==> src/rtl/truth_table_sweeper_pkg.sv <==
// Shared types and defaults for the truth-table sweeper: FSM state encoding,
// default MISR feedback mask and a counter-width helper.
package truth_table_sweeper_pkg;

  typedef enum logic [1:0] {
    S_IDLE  = 2'd0,
    S_DRIVE = 2'd1,
    S_DONE  = 2'd2
  } state_e;

  // x^16 + x^14 + x^13 + x^11 + 1
  localparam logic [15:0] DEFAULT_SIG_TAPS = 16'hB400;

  // A one-cycle hold still needs a 1-bit counter so the hold logic stays regular.
  function automatic int hold_cnt_width(input int hold_cycles);
    return (hold_cycles > 1) ? $clog2(hold_cycles) : 1;
  endfunction

endpackage

==> src/rtl/truth_table_sweeper_misr.sv <==
// Multiple-input signature register: shift left with parity feedback of the
// tapped bits, then XOR in the zero-extended response word.
module misr_reg
  import truth_table_sweeper_pkg::*;
#(
  parameter int               SIG_W    = 16,
  parameter int               DIN_W    = 4,
  parameter logic [SIG_W-1:0] SIG_TAPS = SIG_W'(DEFAULT_SIG_TAPS)
) (
  input  logic             clk,
  input  logic             reset,
  input  logic             clear,
  input  logic             en,
  input  logic [DIN_W-1:0] din,
  output logic [SIG_W-1:0] sig
);

  logic [SIG_W-1:0] sig_q;
  logic [SIG_W-1:0] sig_d;

  // clear and en are never asserted together by the sweeper; clear wins anyway.
  always_comb begin
    sig_d = sig_q;
    if (clear) begin
      sig_d = '0;
    end else if (en) begin
      sig_d = {sig_q[SIG_W-2:0], ^(sig_q & SIG_TAPS)} ^ SIG_W'(din);
    end
  end

  always_ff @(posedge clk) begin
    if (reset) begin
      sig_q <= '0;
    end else begin
      sig_q <= sig_d;
    end
  end

  assign sig = sig_q;

endmodule

==> src/rtl/truth_table_sweeper.sv <==
// Truth-table sweeper: drives every input vector to a combinational DUT, holds
// it HOLD_CYCLES clocks, and compacts the responses into a MISR signature.
// Define SWEEP_GRAY_EN to drive vectors in Gray order instead of binary order.
module truth_table_sweeper
  import truth_table_sweeper_pkg::*;
#(
  parameter int               IN_W        = 4,
  parameter int               OUT_W       = 4,
  parameter int               HOLD_CYCLES = 10,
  parameter int               SIG_W       = 16,
  parameter logic [SIG_W-1:0] SIG_TAPS    = SIG_W'(DEFAULT_SIG_TAPS)
) (
  input  logic             clk,
  input  logic             reset,
  input  logic             start,
  input  logic [OUT_W-1:0] dut_out,
  output logic [IN_W-1:0]  stim,
  output logic             sample_valid,
  output logic [IN_W-1:0]  sample_idx,
  output logic             busy,
  output logic             done,
  output logic [SIG_W-1:0] signature,
  output logic [1:0]       state_dbg
);

  localparam int              HW        = hold_cnt_width(HOLD_CYCLES);
  localparam logic [HW-1:0]   HOLD_LAST = HW'(HOLD_CYCLES - 1);
  localparam logic [IN_W-1:0] IDX_LAST  = {IN_W{1'b1}};
  localparam logic            SV_FIRST  = (HOLD_CYCLES == 1);

  state_e          state_q;
  logic [IN_W-1:0] idx_q;
  logic [HW-1:0]   hold_q;
  logic [IN_W-1:0] stim_q;
  logic            sample_valid_q;
  logic            busy_q;
  logic            done_q;

  logic [IN_W-1:0] idx_inc;
  logic [HW-1:0]   hold_inc;
  logic            launch;

  assign idx_inc  = idx_q + 1'b1;
  assign hold_inc = hold_q + 1'b1;
  assign launch   = start && (state_q == S_IDLE || state_q == S_DONE);

  function automatic logic [IN_W-1:0] encode(input logic [IN_W-1:0] i);
`ifdef SWEEP_GRAY_EN
    return i ^ (i >> 1);
`else
    return i;
`endif
  endfunction

  // sample_valid is a one-cycle qualifier with no back-pressure: dut_out is
  // captured into the MISR at the rising edge that ends a sample_valid cycle.
  always_ff @(posedge clk) begin
    if (reset) begin
      state_q        <= S_IDLE;
      idx_q          <= '0;
      hold_q         <= '0;
      stim_q         <= '0;
      sample_valid_q <= 1'b0;
      busy_q         <= 1'b0;
      done_q         <= 1'b0;
    end else begin
      case (state_q)
        S_IDLE, S_DONE: begin
          if (start) begin
            state_q        <= S_DRIVE;
            idx_q          <= '0;
            hold_q         <= '0;
            stim_q         <= encode('0);
            sample_valid_q <= SV_FIRST;
            busy_q         <= 1'b1;
            done_q         <= 1'b0;
          end
        end
        S_DRIVE: begin
          if (hold_q == HOLD_LAST) begin
            hold_q <= '0;
            if (idx_q == IDX_LAST) begin
              // The MISR takes the final response on this same edge.
              state_q        <= S_DONE;
              idx_q          <= '0;
              stim_q         <= '0;
              sample_valid_q <= 1'b0;
              busy_q         <= 1'b0;
              done_q         <= 1'b1;
            end else begin
              idx_q          <= idx_inc;
              stim_q         <= encode(idx_inc);
              sample_valid_q <= SV_FIRST;
            end
          end else begin
            hold_q         <= hold_inc;
            sample_valid_q <= (hold_inc == HOLD_LAST);
          end
        end
        default: begin
          state_q <= S_IDLE;
        end
      endcase
    end
  end

  misr_reg #(
    .SIG_W   (SIG_W),
    .DIN_W   (OUT_W),
    .SIG_TAPS(SIG_TAPS)
  ) u_misr (
    .clk  (clk),
    .reset(reset),
    .clear(launch),
    .en   (sample_valid_q),
    .din  (dut_out),
    .sig  (signature)
  );

  assign stim         = stim_q;
  assign sample_valid = sample_valid_q;
  assign sample_idx   = idx_q;
  assign busy         = busy_q;
  assign done         = done_q;
  assign state_dbg    = state_q;

endmodule
==> config.mk <==
export PLATFORM = asap7
export DESIGN_NAME = truth_table_sweeper
export DESIGN_NICKNAME = d
export VERILOG_FILES = /design/src/rtl/truth_table_sweeper_pkg.sv /design/src/rtl/truth_table_sweeper_misr.sv /design/src/rtl/truth_table_sweeper.sv
export SDC_FILE = /design/constraint.sdc
export NUM_CORES = 1
export LEC_CHECK = 0
export BUFFER_PORTS_ARGS = -buffer_cell BUFx2_ASAP7_75t_R
export CAP_MARGIN = 25
export CORE_UTILIZATION = 30
export CORNER = TC
export CTS_CLUSTER_DIAMETER = 15
export DETAILED_ROUTE_END_ITERATION = 8
export SYNTH_ARGS = -nofsm -noshare
export SYNTH_HDL_FRONTEND = slang
export SYNTH_SLANG_ARGS = --single-unit
==> constraint.sdc <==
# times in ps, capacitances in fF
create_clock -name clk -period 185 [get_ports clk]
set_input_delay 18.5 -clock clk [delete_from_list [all_inputs] [get_ports clk]]
set_output_delay 18.5 -clock clk [all_outputs]
set_load 1 [all_outputs]
==> flow_summary_export.csv, run 1 <==
group,metric,value,unit
run_status,outcome,"finished, violations left",
run_status,violations,"setup timing",
synth,ys_ff_latch,29,
synth,yosys.area.top_type,"DFFHQNx1",
clock_network,cts.sinks,29,
global_route,grt_pass1_vias,1604,
route,drtPass1Iterations,2,
clock_network,htreeDepth,2,
route,postRouteAntennaNets,0,
timing,worst_slack,-23.1,ps
cells_and_area,final_nets,246,
worst_setup_path,cp.required,235,ps
clock_network,clk_latency,51,ps
floorplanning,initial_utilization,0.314,
place,gp_congestion,0.494,
global_route,overflow,0,
clock_network,clockBufferDepth,2,
timing,rsz0062_at_grt,"yes",
timing,min_period_over_period,1.13,
route,vias_per_cell,5.49,
synth,synth_top_area_share,0.397,
global_route,busiest_layer,"M2",
place,place_hpwl,309,um
worst_setup_path,start_kind,"flop",
cells_and_area,drive_gt1_frac,0.583,
power_and_ir_drop,ir_worst_vdd,2.89,mV
worst_setup_path,cp_max_fo,5,
synth,syn_area,21.3,um2
power_and_ir_drop,p_sw,93.9,uW
timing,setup_viol,27,
worst_setup_path,end_kind,"flop",
timing,max_freq,4800,MHz
clock_network,cts_root_buf,"BUFx2",
route,vias,1647,
power_and_ir_drop,p_int,286,uW
cells_and_area,seq_area,8.46,um2
clock_network,clkTransAtPathRegs,28,ps
global_route,grtUsagem3,0.0892,
timing,fin_tns_setup,-231,ps
global_route,grt_max_degree,14,
synth,synth_top_flop_cell,"DFFHQNx1",
power_and_ir_drop,pwr-share-clk,0.359,
global_route,grt.total_usage,0.0508,
power_and_ir_drop,p_leak,0.0361,uW
worst_setup_path,critPathKind,"flop to flop",
synth,synthCells,166,
place,pre_cts_ws,-26.1,ps
timing,min_period,208,ps
global_route,grtUsagem2,0.113,
power_and_ir_drop,seq_power_share,0.502,
global_route,m4_usage,0.0240,
global_route,grt_pass1_wl,704,um
power_and_ir_drop,power_density,12400,nW/um2
timing,hold_violations,0,
timing,drv_slew,0,
floorplanning,fp-row-count,30,
floorplanning,core_area,67.8,um2
timing,tightest_slew,55.0,ps
min_path,min_path_type,"primary input to flop",
route,drtIter0Drc,44,
synth,ys_async_sr_fraction,0,
synth,ys.warnings.count,1,
synth,synth_area_per_cell,0.128,um2
cells_and_area,stdcell_count,300,
floorplanning,die_w,10.4,um
route,wl,430,um
cells_and_area,multi_input_area,10.7,um2
floorplanning,num_io_pins,36,
power_and_ir_drop,fin_total_pwr,380,uW
floorplanning,die_y,10.4,um
cells_and_area,fillers,349,
cells_and_area,syn2layout_area_growth,43.4,%
synth,synth_nets,173,
job,maxCapViolCount,0,
route,drcViolationCount,0,
timing,skew,4.28,ps
cells_and_area,stdcell_area,30.5,um2
timing,max_slew_margin,0.828,
power_and_ir_drop,power_frac_comb,0.139,
floorplanning,die_area,109,um2
clock_network,numCtsBuffers,5,
synth,synthTopCellsByCount,"29 x DFFHQNx1, 26 x INVx1, 14 x NAND2x1, 14 x OA211x2",
place,port_buffers,35,
route,detail_route.wl_per_cell,1.43,um
place,post_dp_cell_area,26.8,um2
synth,synth-seq-area-share,0.397,
clock_network,cts_tree,"done",
cells_and_area,n_antenna_cell,0,
synth,synthTopCellsByArea,"DFFHQNx1 40%, OA211x2 7.7%, NAND2x1 5.7%, INVx1 5.3%, AND2x2 4.5%",
synth,yosysMostFrequentCell,"DFFHQNx1",
synth,netlist-cell-type-count,33,
place,dp_cells,274,
power_and_ir_drop,power_switching_share,0.247,
worst_setup_path,critical_path_arrival,258,ps
## sequential cells by signal, indices dropped and copies added, names as in the netlist
name	cells
u_misr.sig	16
hold_q	4
stim	4
state_dbg	2
busy	1
done	1
sample_valid	1
## kinds of logic after synthesis
logic type | after synthesis | share of synthesized area
AO/OA/AOI/OAI | 36 | 0.202
XOR/XNOR | 6 | 0.0452
buffers and inverters | 40 | 0.110
flip-flops | 29 | 0.397
AND/OR/NAND/NOR | 55 | 0.246
## metrics by stage
step | utilization | hold slack [ps]
after floorplan | - | 29.8
after global placement | 0.396 | 52.1
after detailed placement | 0.396 | 52.7
after CTS | 0.438 | 10.6
after global routing | 0.451 | 9.66
final | 0.451 | 12.1
## path summary, 6_finish.rpt
check                     from  endpoint  slack (ps)  cells after the start
setup / recovery  state_dbg[0]   stim[3]         -23                      4
hold / removal           start      busy          12                      3
setup reg to reg  state_dbg[0]   stim[3]         -23                      4
hold reg to reg           done      done          52                      1
## final cells by class
class,count,area share
clock buffers,8,0.0263
inverters,29,0.0516
multi-input cells,97,0.350
well taps,60,0.0573
flip-flops and latches,29,0.277
repair buffers,76,0.236
repair inverters,1,0.00191
## critical path, cell delays in order, from the launching register on
cell and delay, ps:
DFFHQNx1 74, BUFx3 30, AOI211x1 20, OR3x1 44, OA211x2 39
## layer usage
metal / wire length [um] / share of wire
M3: 189 / 0.44
M5: 21 / 0.049
M2: 188 / 0.44
M6: 0 / 0
M7: 0 / 0
M4: 32 / 0.074
## cell usage in the layout (no fill, tap or decap), types with 2 or more instances in the layout
cell type	Yosys	layout
NAND2x1	14	14
AO21x1	6	5
XNOR2x2	5	5
BUFx2	7	31
INVx1	26	19
OR3x1	11	11
AND2x2	11	8
OR5x1	2	2
AO32x1	2	2
NOR2x1	4	4
AO21x2	1	2
BUFx3	2	34
INVx3	2	2
OAI21x1	2	2
INVx4	1	3
INVx2	0	5
AOI21x1	5	5
OA211x2	14	14
BUFx4f	0	2
BUFx6f	2	16
NOR2x2	2	2
DFFHQNx1	29	29
AND2x4	2	5
OA21x2	2	2
AND4x1	2	2
OR2x2	2	2
AND3x2	1	2
## power by group through the flow
stage	clock (uW)	sequential, uW	combinational [uW]
finish	136	191	52.7
floorplan	0	198	31.6
detailed placement	0	199	45.7
global placement	0	199	45.8
global route	142	191	55.4
CTS	137	191	50.2
## what timing repair did
| action | in CTS | in global routing |
|---|---|---|
| hold endpoints to repair | 2 | 0 |
| gates cloned | 1 | 1 |
| setup buffers | 12 | 2 |
| resized for setup | 22 | 21 |
| pin swaps | 12 | 5 |
| hold buffers | 2 | 0 |
| endpoints found under the setup margin | 39 | 39 |
Note: power is estimated with default switching activity, not from simulation.
==> inputs of run 2 (changes only) <==
--- a/config.mk
+++ b/config.mk
@@ -5,6 +5,7 @@
 export SDC_FILE = /design/constraint.sdc
 export NUM_CORES = 1
 export LEC_CHECK = 0
+export ABC_AREA = 1
 export BUFFER_PORTS_ARGS = -buffer_cell BUFx2_ASAP7_75t_R
 export CAP_MARGIN = 25
 export CORE_UTILIZATION = 30
==> flow_summary_export.csv, run 2 <==
group,metric,value,unit
global_route,grt.total_usage,0.0494,
min_path,min_path_type,"primary input to flop",
route,wl,442,um
power_and_ir_drop,seq_power_share,0.409,
synth,synth_top_area_share,0.362,
synth,netlist-cell-type-count,27,
synth,synth-seq-area-share,0.362,
worst_setup_path,end_kind,"flop",
place,gp_congestion,0.508,
route,vias,1782,
cells_and_area,largest_reg_flops,16,
cells_and_area,multi_input_area,12.6,um2
place,port_buffers,35,
power_and_ir_drop,power_switching_share,0.245,
power_and_ir_drop,pwr-share-clk,0.425,
clock_network,htreeDepth,2,
clock_network,cts.sinks,29,
cells_and_area,final_cell_mix,"42 x BUFx3, 34 x INVx1, 33 x BUFx2",
cells_and_area,n_antenna_cell,0,
clock_network,clk_latency,52,ps
route,postRouteAntennaNets,0,
worst_setup_path,critPathKind,"flop to flop",
synth,synth_top_flop_cell,"DFFHQNx1",
floorplanning,initial_utilization,0.309,
synth,synth_comb_area_leader,"simple AND/OR/NAND/NOR gates",
cells_and_area,final_nets,296,
timing,min_period,212,ps
cells_and_area,syn2layout_area_growth,51.6,%
floorplanning,die_area,117,um2
clock_network,clkTransAtPathRegs,32,ps
timing,max_freq,4720,MHz
synth,ys_async_sr_fraction,0,
synth,synthSimpleGateAreaFrac,0.276,
power_and_ir_drop,ir_worst_vdd,4.19,mV
timing,worst_slack,-27.0,ps
worst_setup_path,critical_path_arrival,253,ps
timing,fin_tns_setup,-575,ps
clock_network,cts_tree,"done",
worst_setup_path,cp.required,226,ps
cells_and_area,fillers,384,
synth,synthAdderAreaFrac,0,
floorplanning,die_y,10.8,um
synth,synthTopCellsByArea,"DFFHQNx1 36%, NAND2x1 13%, INVx1 8.4%, NOR2x1 7.1%, AOI21x1 6.5%",
timing,max_slew_margin,0.811,
cells_and_area,mostFrequentLayoutCell,"BUFx3",
power_and_ir_drop,power_density,13200,nW/um2
job,maxCapViolCount,0,
route,drtIter0Drc,46,
clock_network,numCtsBuffers,5,
synth,synthCells,203,
cells_and_area,post-route-util,0.469,
run_status,outcome,"finished, violations left",
cells_and_area,seq_area,8.47,um2
floorplanning,num_io_pins,36,
global_route,overflow,0,
synth,ys.warnings.count,1,
synth,ys_ff_latch,29,
timing,drv_slew,0,
synth,synth_nets,210,
route,detail_route.wl_per_cell,1.25,um
power_and_ir_drop,p_sw,115,uW
timing,setup_viol,33,
synth,synth_compound_area_frac,0.178,
timing,skew,5.03,ps
synth,yosysMostFrequentCell,"INVx1",
power_and_ir_drop,power_frac_comb,0.166,
clock_network,cts_root_buf,"BUFx2",
timing,hold_violations,0,
run_status,violations,"setup timing",
synth,synthTopCellsByCount,"45 x INVx1, 35 x NAND2x1, 29 x DFFHQNx1",
worst_setup_path,cp_max_fo,5,
route,drcViolationCount,0,
timing,tightest_slew,60.6,ps
power_and_ir_drop,p_leak,0.0401,uW
global_route,grt_pass1_wl,735,um
synth,yosys.area.top_type,"DFFHQNx1",
synth,syn_area,23.4,um2
floorplanning,core_area,75.6,um2
timing,rsz0062_at_grt,"yes",
synth,synth_area_per_cell,0.115,um2
worst_setup_path,start_kind,"flop",
global_route,grt_pass1_vias,1766,
cells_and_area,drive_gt1_frac,0.521,
worst_setup_path,reg2reg_slack,-27,ps
route,vias_per_cell,5.03,
global_route,grt_max_degree,23,
power_and_ir_drop,fin_total_pwr,467,uW
place,place_hpwl,319,um
floorplanning,fp-row-count,32,
power_and_ir_drop,p_int,352,uW
route,drtPass1Iterations,2,
clock_network,clockBufferDepth,2,
synth,synthXorXnorAreaFrac,0.0480,
floorplanning,die_w,10.8,um
timing,min_period_over_period,1.15,
## run 2: changes by cell type after synthesis, moves of 5 or more
| cell | previous run | this run |
|---|---|---|
| AO21x1 | 6 | 15 |
| OA211x2 | 14 | 4 |
| NAND2x2 | 0 | 5 |
| AND2x2 | 11 | 1 |
| AOI21x1 | 5 | 13 |
| INVx1 | 26 | 45 |
| OR3x1 | 11 | 2 |
| NOR2x1 | 4 | 19 |
| NAND2x1 | 14 | 35 |
## run 2: layout make-up
class	count	area share
inverter	50	0.0724
sequential	29	0.239
clock buffer	8	0.0342
multi-input combinational	114	0.356
timing repair buffer	89	0.246
tap	64	0.0527
## run 2: path summary, 6_finish.rpt
kind | startpoint | endpoint | cells past startpoint
setup / recovery | state_dbg[0] | stim[1] | 7
hold / removal | reset | busy | 3
setup reg to reg | state_dbg[0] | stim[1] | 7
hold reg to reg | done | done | 1
## run 2: per-stage QoR
step,worst slack (ps),hold slack [ps],std cells,area [um2]
after global routing,-33.3,1.21,354,35.4
after floorplan,-29.3,33.3,203,24.1
after CTS,-26.3,1.62,346,33.9
after detailed placement,-31.6,53.4,322,30.3
final,-27.0,2.48,354,35.4
after global placement,-28.2,53.1,322,30.3
## run 2: power groups by stage
stage / clock (uW) / sequential, uW / combinational (uW)
final: 198 / 191 / 77.5
after detailed placement: 0 / 199 / 59.3
after floorplan: 0 / 200 / 39.2
after global routing: 205 / 191 / 80.6
after CTS: 200 / 191 / 72.2
after global placement: 0 / 199 / 59.4
## run 2: repair_timing
item	in CTS	in global routing
resized for setup	25	23
setup endpoints to repair	39	41
cloned	1	0
hold buffers	1	0
setup buffers	14	8
hold endpoints to repair	2	0
pin swaps	8	11
## run 2: worst max-delay path: stages (launching register included)
cell	delay, ps
DFFHQNx2	83
INVx6	14
NAND2x2	16
NAND2x2	14
OAI21x1	27
INVx4	20
NAND2x1	13
AOI21x1	12
## run 2: routing by layer
metal  track usage  vias to the layer above  part of all wire  wire [um]
M6               0                        0                 0          0
M4          0.0223                       19             0.081         36
M7               0                        -                 0          0
M5          0.0132                        0             0.032         14
M1               -                      772                 -          -
M3           0.100                       68              0.48        214
M2           0.105                      923              0.40        177
## run 2: kinds of logic (layout without fill, tap and decap cells)
group | after synthesis | after routing
AOI/OAI and AO/OA | 39 | 39
xor gates and xnor gates | 7 | 7
buffers and inverters | 60 | 147
DFF | 29 | 29
and+or+nand+nor | 68 | 68
==> inputs of run 3 (changes only) <==
--- a/config.mk
+++ b/config.mk
@@ -8,10 +8,13 @@
 export ABC_AREA = 1
 export BUFFER_PORTS_ARGS = -buffer_cell BUFx2_ASAP7_75t_R
 export CAP_MARGIN = 25
+export CELL_PAD_IN_SITES_DETAIL_PLACEMENT = 0
+export CELL_PAD_IN_SITES_GLOBAL_PLACEMENT = 1
 export CORE_UTILIZATION = 30
 export CORNER = TC
 export CTS_CLUSTER_DIAMETER = 15
 export DETAILED_ROUTE_END_ITERATION = 8
+export PLACE_DENSITY_LB_ADDON = 0.1
 export SYNTH_ARGS = -nofsm -noshare
 export SYNTH_HDL_FRONTEND = slang
 export SYNTH_SLANG_ARGS = --single-unit
==> flow_summary_export.csv, run 3 (same netlist as run 2, synthesis figures left out) <==
group,metric,value,unit
floorplanning,num_io_pins,36,
cells_and_area,mostFrequentLayoutCell,"BUFx2",
timing,hold_violations,0,
floorplanning,die_y,10.8,um
run_status,outcome,"finished, violations left",
route,drtIter0Drc,13,
cells_and_area,final_cell_mix,"38 x BUFx2, 36 x BUFx3, 34 x INVx1",
floorplanning,die_area,117,um2
cells_and_area,stdcell_area,34.9,um2
power_and_ir_drop,fin_total_pwr,419,uW
clock_network,clk_latency,49,ps
timing,rsz0062_at_grt,"yes",
route,drtPass1Iterations,3,
place,gp_congestion,0.516,
global_route,grt_pass1_vias,1741,
cells_and_area,fillers,446,
clock_network,clockBufferDepth,2,
cells_and_area,final_nets,293,
cells_and_area,n_antenna_cell,0,
power_and_ir_drop,ir_worst_vdd,2.62,mV
route,wl,458,um
route,drcViolationCount,0,
floorplanning,die_w,10.8,um
worst_setup_path,timing.rr.start,"state_dbg[0]",
timing,setup_viol,31,
worst_setup_path,cp_max_fo,5,
global_route,grt_max_degree,17,
run_status,violations,"setup timing",
cells_and_area,syn2layout_area_growth,49.3,%
worst_setup_path,start_kind,"flop",
timing,drv_slew,0,
power_and_ir_drop,p_leak,0.0381,uW
timing,min_period,212,ps
clock_network,cts_root_buf,"BUFx2",
timing,tightest_slew,49.4,ps
route,postRouteAntennaNets,0,
worst_setup_path,end_kind,"flop",
timing,min_period_over_period,1.14,
route,detail_route.wl_per_cell,1.30,um
timing,max_freq,4730,MHz
timing,max_slew_margin,0.846,
global_route,grt_pass1_wl,746,um
clock_network,clkTransAtPathRegs,29,ps
floorplanning,fp-row-count,32,
floorplanning,initial_utilization,0.309,
worst_setup_path,critical_path_arrival,248,ps
min_path,min_from,"start",
worst_setup_path,cp.required,222,ps
cells_and_area,largest_reg_flops,16,
clock_network,numCtsBuffers,5,
place,post_dp_cell_area,30.6,um2
place,dp_cells,324,
place,place_hpwl,334,um
clock_network,htreeDepth,2,
route,vias,1762,
global_route,grt.total_usage,0.0516,
clock_network,cts.sinks,29,
job,maxCapViolCount,0,
cells_and_area,drive_gt1_frac,0.523,
floorplanning,core_area,75.6,um2
min_path,min_path_type,"primary input to flop",
place,port_buffers,35,
timing,worst_slack,-26.5,ps
timing,skew,3.80,ps
worst_setup_path,cp-startpoint,"state_dbg[0]",
worst_setup_path,critPathKind,"flop to flop",
global_route,overflow,0,
route,vias_per_cell,5.02,
cells_and_area,stdcell_count,351,
power_and_ir_drop,power_density,12000,nW/um2
clock_network,cts_tree,"done",
-- run 3: cell types whose count changed in the layout (fill, tap and decap cells not counted) --
cell / change
AND2x4: -1
AND2x6: +1
BUFx10: +1
BUFx2: +5
BUFx24: -1
BUFx3: -6
BUFx4: +1
BUFx6f: -3
INVx2: -1
INVx5: +1
NAND2x1: -2
NAND2x2: +2
-- run 3: what timing repair did --
item	4_1_cts	5_1_grt
hold buffers	1	0
resized for setup	27	16
setup buffers	12	7
setup endpoints to repair	37	39
endpoints found under the hold margin	2	0
pin swaps	14	9
gates cloned	1	0
-- run 3: area by class of cell --
type,count,area (um2),area share
tap,64,1.87,0.0535
inverter,50,2.61,0.0748
clock buffer,8,0.846,0.0242
timing repair buffer,86,8.35,0.239
multi-input combinational,114,12.7,0.365
sequential,29,8.47,0.243
-- run 3: routing by layer --
metal	track usage	share of wire	vias up	wire, um
M7	0	0	-	0
M6	0	0	0	0
M5	0.0180	0.044	0	20
M4	0.0230	0.063	23	29
M3	0.107	0.50	53	230
M2	0.102	0.39	920	178
M1	-	-	766	-
-- run 3: worst paths after layout --
kind / end / slack (ps) / cells after the start
setup / recovery: stim[2] / -27 / 7
hold / removal: state_dbg[1] / 12 / 4
hold reg to reg: done / 52 / 1
setup reg to reg: stim[2] / -27 / 7
-- run 3: critical path: stages (launching register included) --
cell and delay [ps]:
DFFHQNx2 70, BUFx6f 25, INVx6 7, NAND2x2 14, OAI21x1 31, BUFx3 28
NAND2x1 10, AOI21x1 11
-- run 3: through the flow --
step	utilization	worst slack, ps	setup TNS [ps]	hold WS [ps]
finish	0.462	-26.5	-590	11.9
global route	0.462	-37.7	-826	8.33
CTS	0.447	-26.0	-501	10.7
detailed placement	0.405	-36.0	-557	54.3
global placement	0.405	-32.2	-484	54.8
floorplan	-	-29.3	-389	33.3
-- run 3: report_power, final --
group          internal, uW  switching (uW)
Combinational          43.1            41.8
Sequential              188            2.38
Clock                  77.8            66.2
